<file path="src/rtl/i2c_seq_timer_pkg.sv">
`default_nettype none
// ============================================================================
//  Module   : i2c_seq_timer_pkg
//  Purpose  : Shared constants for the I2C sequencer timer: FSM state
//             encodings and Mode bit positions.
//  Ports    : none (package)
//  Revision : 1.0  initial release
// ============================================================================
package i2c_seq_timer_pkg;

    // FSM state encodings
    localparam logic [1:0] c_st_idle = 2'd0;
    localparam logic [1:0] c_st_run  = 2'd1;
    localparam logic [1:0] c_st_done = 2'd2;

    // Mode bit indices
    localparam int c_mode_tick   = 1;   // 1: count prescaled ticks, 0: count Ack
    localparam int c_mode_reload = 0;   // 1: auto-reload, 0: one-shot

endpackage : i2c_seq_timer_pkg
`default_nettype wire

</file>
<file path="src/rtl/i2c_seq_timer_prescaler.sv">
`default_nettype none
// ============================================================================
//  Module   : i2c_tick_prescaler
//  Purpose  : Free-running tick divider. While enabled it counts 0..Presc and
//             asserts Tick for one clock when the count equals Presc, then
//             returns to 0. A clear or de-assertion of En resets the count.
//  Ports    : Clk   in   clock, rising edge
//             Rst   in   synchronous active-high reset
//             Clr   in   synchronous clear of the divider count
//             En    in   count enable
//             Presc in   divide value (tick every Presc+1 clocks)
//             Tick  out  one-clock tick strobe
//  Revision : 1.0  initial release
// ============================================================================
module i2c_tick_prescaler #(
    parameter int PRESC_W = 8
) (
    input  logic               Clk,
    input  logic               Rst,
    input  logic               Clr,
    input  logic               En,
    input  logic [PRESC_W-1:0] Presc,
    output logic               Tick
);

    logic [PRESC_W-1:0] r_count;
    logic               w_wrap;

    assign w_wrap = (r_count == Presc);
    assign Tick   = En && w_wrap;

    always_ff @(posedge Clk) begin
        if (Rst || Clr) begin
            r_count <= '0;
        end else if (En) begin
            r_count <= w_wrap ? '0 : r_count + PRESC_W'(1);
        end else begin
            r_count <= '0;
        end
    end

endmodule : i2c_tick_prescaler
`default_nettype wire

</file>
<file path="src/rtl/i2c_seq_timer.sv">
`default_nettype none
// ============================================================================
//  Module   : i2c_seq_timer
//  Purpose  : Count-down sequencer timer for the I2C byte-level controller.
//             Counts Ack strobes or prescaled ticks from a loaded start value,
//             in one-shot or auto-reload mode, with a registered Done pulse
//             and a sticky overrun flag.
//  Ports    : Clk      in   clock, rising edge
//             Rst      in   synchronous active-high reset
//             Load     in   latch LoadVal/Mode/Presc and (re)start
//             LoadVal  in   start value (events until Done)
//             Mode     in   [1] tick/Ack source, [0] reload/one-shot
//             Presc    in   tick every Presc+1 clocks (tick mode)
//             Ack      in   decrement strobe (Ack mode)
//             Abort    in   stop immediately, no Done
//             Cnt      out  current count
//             Zero     out  Cnt == 0
//             Done     out  one-clock pulse after the terminal event
//             Busy     out  timer running
//             Ovr      out  sticky: event seen while not running
//  Revision : 1.0  initial release
// ============================================================================
module i2c_seq_timer
    import i2c_seq_timer_pkg::*;
#(
    parameter int SIZE    = 4,
    parameter int PRESC_W = 8
) (
    input  logic               Clk,
    input  logic               Rst,
    input  logic               Load,
    input  logic [SIZE-1:0]    LoadVal,
    input  logic [1:0]         Mode,
    input  logic [PRESC_W-1:0] Presc,
    input  logic               Ack,
    input  logic               Abort,
    output logic [SIZE-1:0]    Cnt,
    output logic               Zero,
    output logic               Done,
    output logic               Busy,
    output logic               Ovr
);

    logic [1:0]         r_state;
    logic [SIZE-1:0]    r_cnt;
    logic [SIZE-1:0]    r_load_val;
    logic [1:0]         r_mode;
    logic [PRESC_W-1:0] r_presc;
    logic               r_done;
    logic               r_ovr;

    logic [1:0]         w_state_nxt;
    logic [SIZE-1:0]    w_cnt_nxt;
    logic               w_done_nxt;
    logic               w_ovr_nxt;
    logic               w_run;
    logic               w_tick;
    logic               w_ev;
    logic               w_presc_en;
    logic               w_presc_clr;

    assign w_run = (r_state == c_st_run);

    // The divider only runs while counting ticks; a Load or Abort in the same
    // cycle restarts it so the first tick lands Presc+1 clocks after Load.
    assign w_presc_en  = w_run && r_mode[c_mode_tick] && !Load && !Abort;
    assign w_presc_clr = Load || Abort || !w_run;

    i2c_tick_prescaler #(
        .PRESC_W (PRESC_W)
    ) u_prescaler (
        .Clk   (Clk),
        .Rst   (Rst),
        .Clr   (w_presc_clr),
        .En    (w_presc_en),
        .Presc (r_presc),
        .Tick  (w_tick)
    );

    // In tick mode Ack is ignored entirely, including for overrun detection.
    assign w_ev = r_mode[c_mode_tick] ? w_tick : Ack;

    // Next-state / next-count logic. Priority: Abort > Load > event.
    always_comb begin
        w_state_nxt = r_state;
        w_cnt_nxt   = r_cnt;
        w_done_nxt  = 1'b0;
        w_ovr_nxt   = r_ovr;

        if (Abort) begin
            w_state_nxt = c_st_idle;
            w_cnt_nxt   = '0;
            w_ovr_nxt   = 1'b0;
        end else if (Load) begin
            w_ovr_nxt = 1'b0;
            if (LoadVal != '0) begin
                w_state_nxt = c_st_run;
                w_cnt_nxt   = LoadVal;
            end else begin
                // Zero-length run terminates immediately.
                w_state_nxt = c_st_done;
                w_cnt_nxt   = '0;
                w_done_nxt  = 1'b1;
            end
        end else if (w_ev) begin
            if (w_run) begin
                if (r_cnt > SIZE'(1)) begin
                    w_cnt_nxt = r_cnt - SIZE'(1);
                end else if (r_cnt == SIZE'(1)) begin
                    w_done_nxt = 1'b1;
                    if (r_mode[c_mode_reload]) begin
                        w_cnt_nxt = r_load_val;
                    end else begin
                        w_state_nxt = c_st_done;
                        w_cnt_nxt   = '0;
                    end
                end
                // r_cnt == 0 while running cannot occur; hold rather than wrap.
            end else begin
                w_ovr_nxt = 1'b1;
            end
        end
    end

    always_ff @(posedge Clk) begin
        if (Rst) begin
            r_state    <= c_st_idle;
            r_cnt      <= '0;
            r_load_val <= '0;
            r_mode     <= '0;
            r_presc    <= '0;
            r_done     <= 1'b0;
            r_ovr      <= 1'b0;
        end else begin
            r_state <= w_state_nxt;
            r_cnt   <= w_cnt_nxt;
            r_done  <= w_done_nxt;
            r_ovr   <= w_ovr_nxt;
            if (Load && !Abort) begin
                r_load_val <= LoadVal;
                r_mode     <= Mode;
                r_presc    <= Presc;
            end
        end
    end

    assign Cnt  = r_cnt;
    assign Zero = (r_cnt == '0);
    assign Done = r_done;
    assign Busy = w_run;
    assign Ovr  = r_ovr;

endmodule : i2c_seq_timer
`default_nettype wire

</file>
<file path="config.mk">
export PLATFORM = asap7
export DESIGN_NAME = i2c_seq_timer
export DESIGN_NICKNAME = d
export VERILOG_FILES = /design/src/rtl/i2c_seq_timer_pkg.sv /design/src/rtl/i2c_seq_timer_prescaler.sv /design/src/rtl/i2c_seq_timer.sv
export SDC_FILE = /design/constraint.sdc
export NUM_CORES = 1
export LEC_CHECK = 0
export BUFFER_PORTS_ARGS = -buffer_cell BUFx2_ASAP7_75t_R
export CAP_MARGIN = 25
export CORE_MARGIN = 1
export CORE_UTILIZATION = 40
export CORNER = WC
export DETAILED_ROUTE_END_ITERATION = 7
export SLEW_MARGIN = 0
export SYNTH_ARGS = -nofsm -noshare
export SYNTH_HDL_FRONTEND = slang
export SYNTH_SLANG_ARGS = --single-unit
</file>
<file path="constraint.sdc">
# times in ps, capacitances in fF
create_clock -name Clk -period 970 [get_ports Clk]
set_clock_uncertainty 15 [all_clocks]
set_input_delay 0 -clock Clk [delete_from_list [all_inputs] [get_ports Clk]]
set_output_delay 0 -clock Clk [all_outputs]
set_load 3 [all_outputs]
</file>
==> impl_results.md <==
* CORE AREA at 57.97 µm²
* Sequential power share at 0.504
* Setup ws final at 496.6 ps
* Vias in the first global route at 1720
* Sw Share at 0.2512
* CP endpoint kind: register
* Fillcell total at 304
* HP Class: in -> reg
* RSZ-0062 raised after global routing: false
* Post-CTS Hold Fix Bufs at 42
* Area Growth Syn to Fin at 22.87%
* Slew margin rel. at 0.4227
* Root Driver: BUFx2
* CTS clk-pin slew, worst paths at 48 ps
* CTS buffer count at 5
* Max clock buf depth at 2
* Setup_tns at 0 ps
* DRC Markers at 0
* Critical Path Fanout Max at 6
* Dpl cells at 243
* Row count at 28
* CP top delay family: simple AND/OR/NAND/NOR gates
* Worst setup SP type: register
* NumNets Final at 256
* Vias per inst at 6.020
* Area of the multi-input gates at 12.52 µm²
* First-pass GRT wire length at 754 µm
* WS Path Type: reg -> reg
* Power Density at 2136 nW/µm²
* Die area at 94.28 µm²
* Mapped Cells at 187
* Fraction of layout cells with a size suffix above 1 at 0.5126
* Drt wl/cell at 1.537 µm
* Initial Utilization at 0.4102
* Psw at 0.01568 mW
* Total global-route track usage at 0.06093
* DR vias at 1770
* F_max at 2.113 GHz
* Post-DRT Antenna Nets at 0
* Worst EP required at 1009 ps
* Initial DRC Count at 19
* PortBufs at 26
* Mapped Area at 23.78 µm²
* Height of the die at 9.710 µm
* H-Tree Depth at 2
* Final setup viols at 0
* Crit share post-route at 0.4880
* Most frequent cells in the layout: BUFx2 (75), DFFHQNx1 (30), NAND2x1 (24)
* Clock share of power at 0.307
* Final hold violations at 0
* Seq cells post-synth at 30
* Critical path buffer and inverter count at 1
* Post-route insts no fill at 294
* Io pins at 27
* VDD IR max at 0.6137 mV
* CTS tree: built
* Hpwl dp at 316.8 µm
* Post CTS Setup Buffer Count at 0
* GRT overflow at 0
* Fin. max-slew vios at 0
* Leak at 348.3 nW
* Max-cap violations at 0
* N_diodes at 0
* Die W at 9.710 µm
* Final GP Congestion at 0.5047
* Shortest period the worst path allows at 473.4 ps
* Largest net degree at the start of global routing at 29
* Worst slew pin tran at 184.7 ps
* Syn. warnings at 1
* CP max stage delay at 119 ps
* Fin Hold WS at 4.686 ps
* Critical-path cell list: XOR2x1 -> OR4x1 -> OR5x1 -> AND4x2 -> AOI211x1 -> BUFx2
* Post-CTS sizing at 0
* Status: complete, no violations
* Sequential share of the synthesized area at 0.3679
* Worst-Skew Late Latency at 75 ps
* Critical Path AT at 512 ps
* Avg Inst Size Synth at 0.1272 µm²
* Pre-Repair DR Iteration Count at 4
* Post-synthesis cell type count at 29
* Syn Nets at 206
* Final WL at 452 µm
* Reg area at 8.748 µm²
* Pre-CTS setup slack at 511.3 ps
* Worst path slowest cell: DFFHQNx1
* Pwr Total at 0.06241 mW
* Leading cell type in the layout, fill and taps excluded: BUFx2
* Comb pwr share at 0.189
* CTS sink cnt at 30
* P_int at 0.04638 mW
[final cells by class]
class                   count  area share
inverters                  12     0.01796
repair buffers             69      0.1722
well taps                  56     0.05589
multi-input cells         119      0.4286
flip-flops and latches     30      0.2994
clock buffers               8     0.02595
[through the flow]
step,area (µm²),util
2_1_floorplan,23.78,-
5_1_grt,29.22,0.5040
3_5_place_dp,25.33,0.4369
3_3_place_gp,25.33,0.4369
6_report,29.22,0.5040
4_1_cts,29.15,0.5028
[state kept, by name (all words and copies together) (netlist names)]
name                 flops
Cnt                      4
Done                     1
Ovr                      1
r_load_val               4
r_mode                   2
r_presc                  8
r_state                  2
u_prescaler.r_count      8
[synth_stat cells]
master | number | area (µm²)
DFFHQNx1 | 30 | 8.748
BUFx2 | 24 | 1.750
NAND2x1 | 24 | 2.100
OA211x2 | 16 | 1.866
INVx1 | 12 | 0.5249
OR3x1 | 9 | 0.7873
XOR2x2 | 9 | 1.443
AND3x1 | 8 | 0.6998
OA21x2 | 7 | 0.7144
AND2x2 | 6 | 0.5249
AO21x1 | 6 | 0.5249
NOR2x1 | 6 | 0.5249
OR4x1 | 5 | 0.5103
OAI21x1 | 4 | 0.4666
OR2x2 | 4 | 0.3499
AND4x2 | 2 | 0.2333
AOI211x1 | 2 | 0.3499
OR5x1 | 2 | 0.2333
AND4x1 | 1 | 0.1021
AND5x1 | 1 | 0.1166
AO221x1 | 1 | 0.1458
AO32x1 | 1 | 0.1166
AOI21x1 | 1 | 0.1166
AOI22x1 | 1 | 0.1458
BUFx3 | 1 | 0.08748
BUFx6f | 1 | 0.1458
NAND3x1 | 1 | 0.1604
OR4x2 | 1 | 0.1166
XOR2x1 | 1 | 0.1750
[tightest hold or removal path: cells and delay by family]
kind | cells | cell delay (ps)
AO/OA/AOI/OAI | 1 | 54
buffers and inverters | 2 | 67
[metal layers]
metal | wire, µm | GRT usage | share of wire | vias to the layer above
M7 | 0 | 0 | 0 | -
M6 | 0 | 0 | 0 | 0
M5 | 16 | 0.01979 | 0.035 | 0
M4 | 35 | 0.02573 | 0.077 | 18
M3 | 215 | 0.1191 | 0.48 | 90
M2 | 184 | 0.1322 | 0.41 | 934
M1 | - | - | - | 728
[final timing paths]
check	from	slack, ps	end	cells after the start
setup reg to reg	u_prescaler.r_count[0]	497	Cnt[3]	6
setup / recovery	u_prescaler.r_count[0]	497	Cnt[3]	6
hold reg to reg	u_prescaler.r_count[5]	92	u_prescaler.r_count[5]	2
hold / removal	Load	5	Done	3
[logic make-up (layout without fill, tap and decap cells)]
| family | count (synthesis) | in the layout | share of synthesized area |
|---|---|---|---|
| buf+inv | 38 | 89 | 0.1055 |
| xor+xnor | 10 | 10 | 0.06806 |
| simple gates | 70 | 70 | 0.2716 |
| compound gates | 39 | 39 | 0.1870 |
| flops | 30 | 30 | 0.3679 |
[power by group through the flow]
stage          registers, mW  clock network (mW)  logic [mW]
2_1_floorplan         0.0322                   0     0.00891
3_3_place_gp          0.0326                   0     0.00943
3_5_place_dp          0.0326                   0     0.00949
4_1_cts               0.0314              0.0194      0.0117
5_1_grt               0.0315              0.0205      0.0123
6_report              0.0315              0.0192      0.0118
No activity file was read; power rests on OpenSTA's default activity.
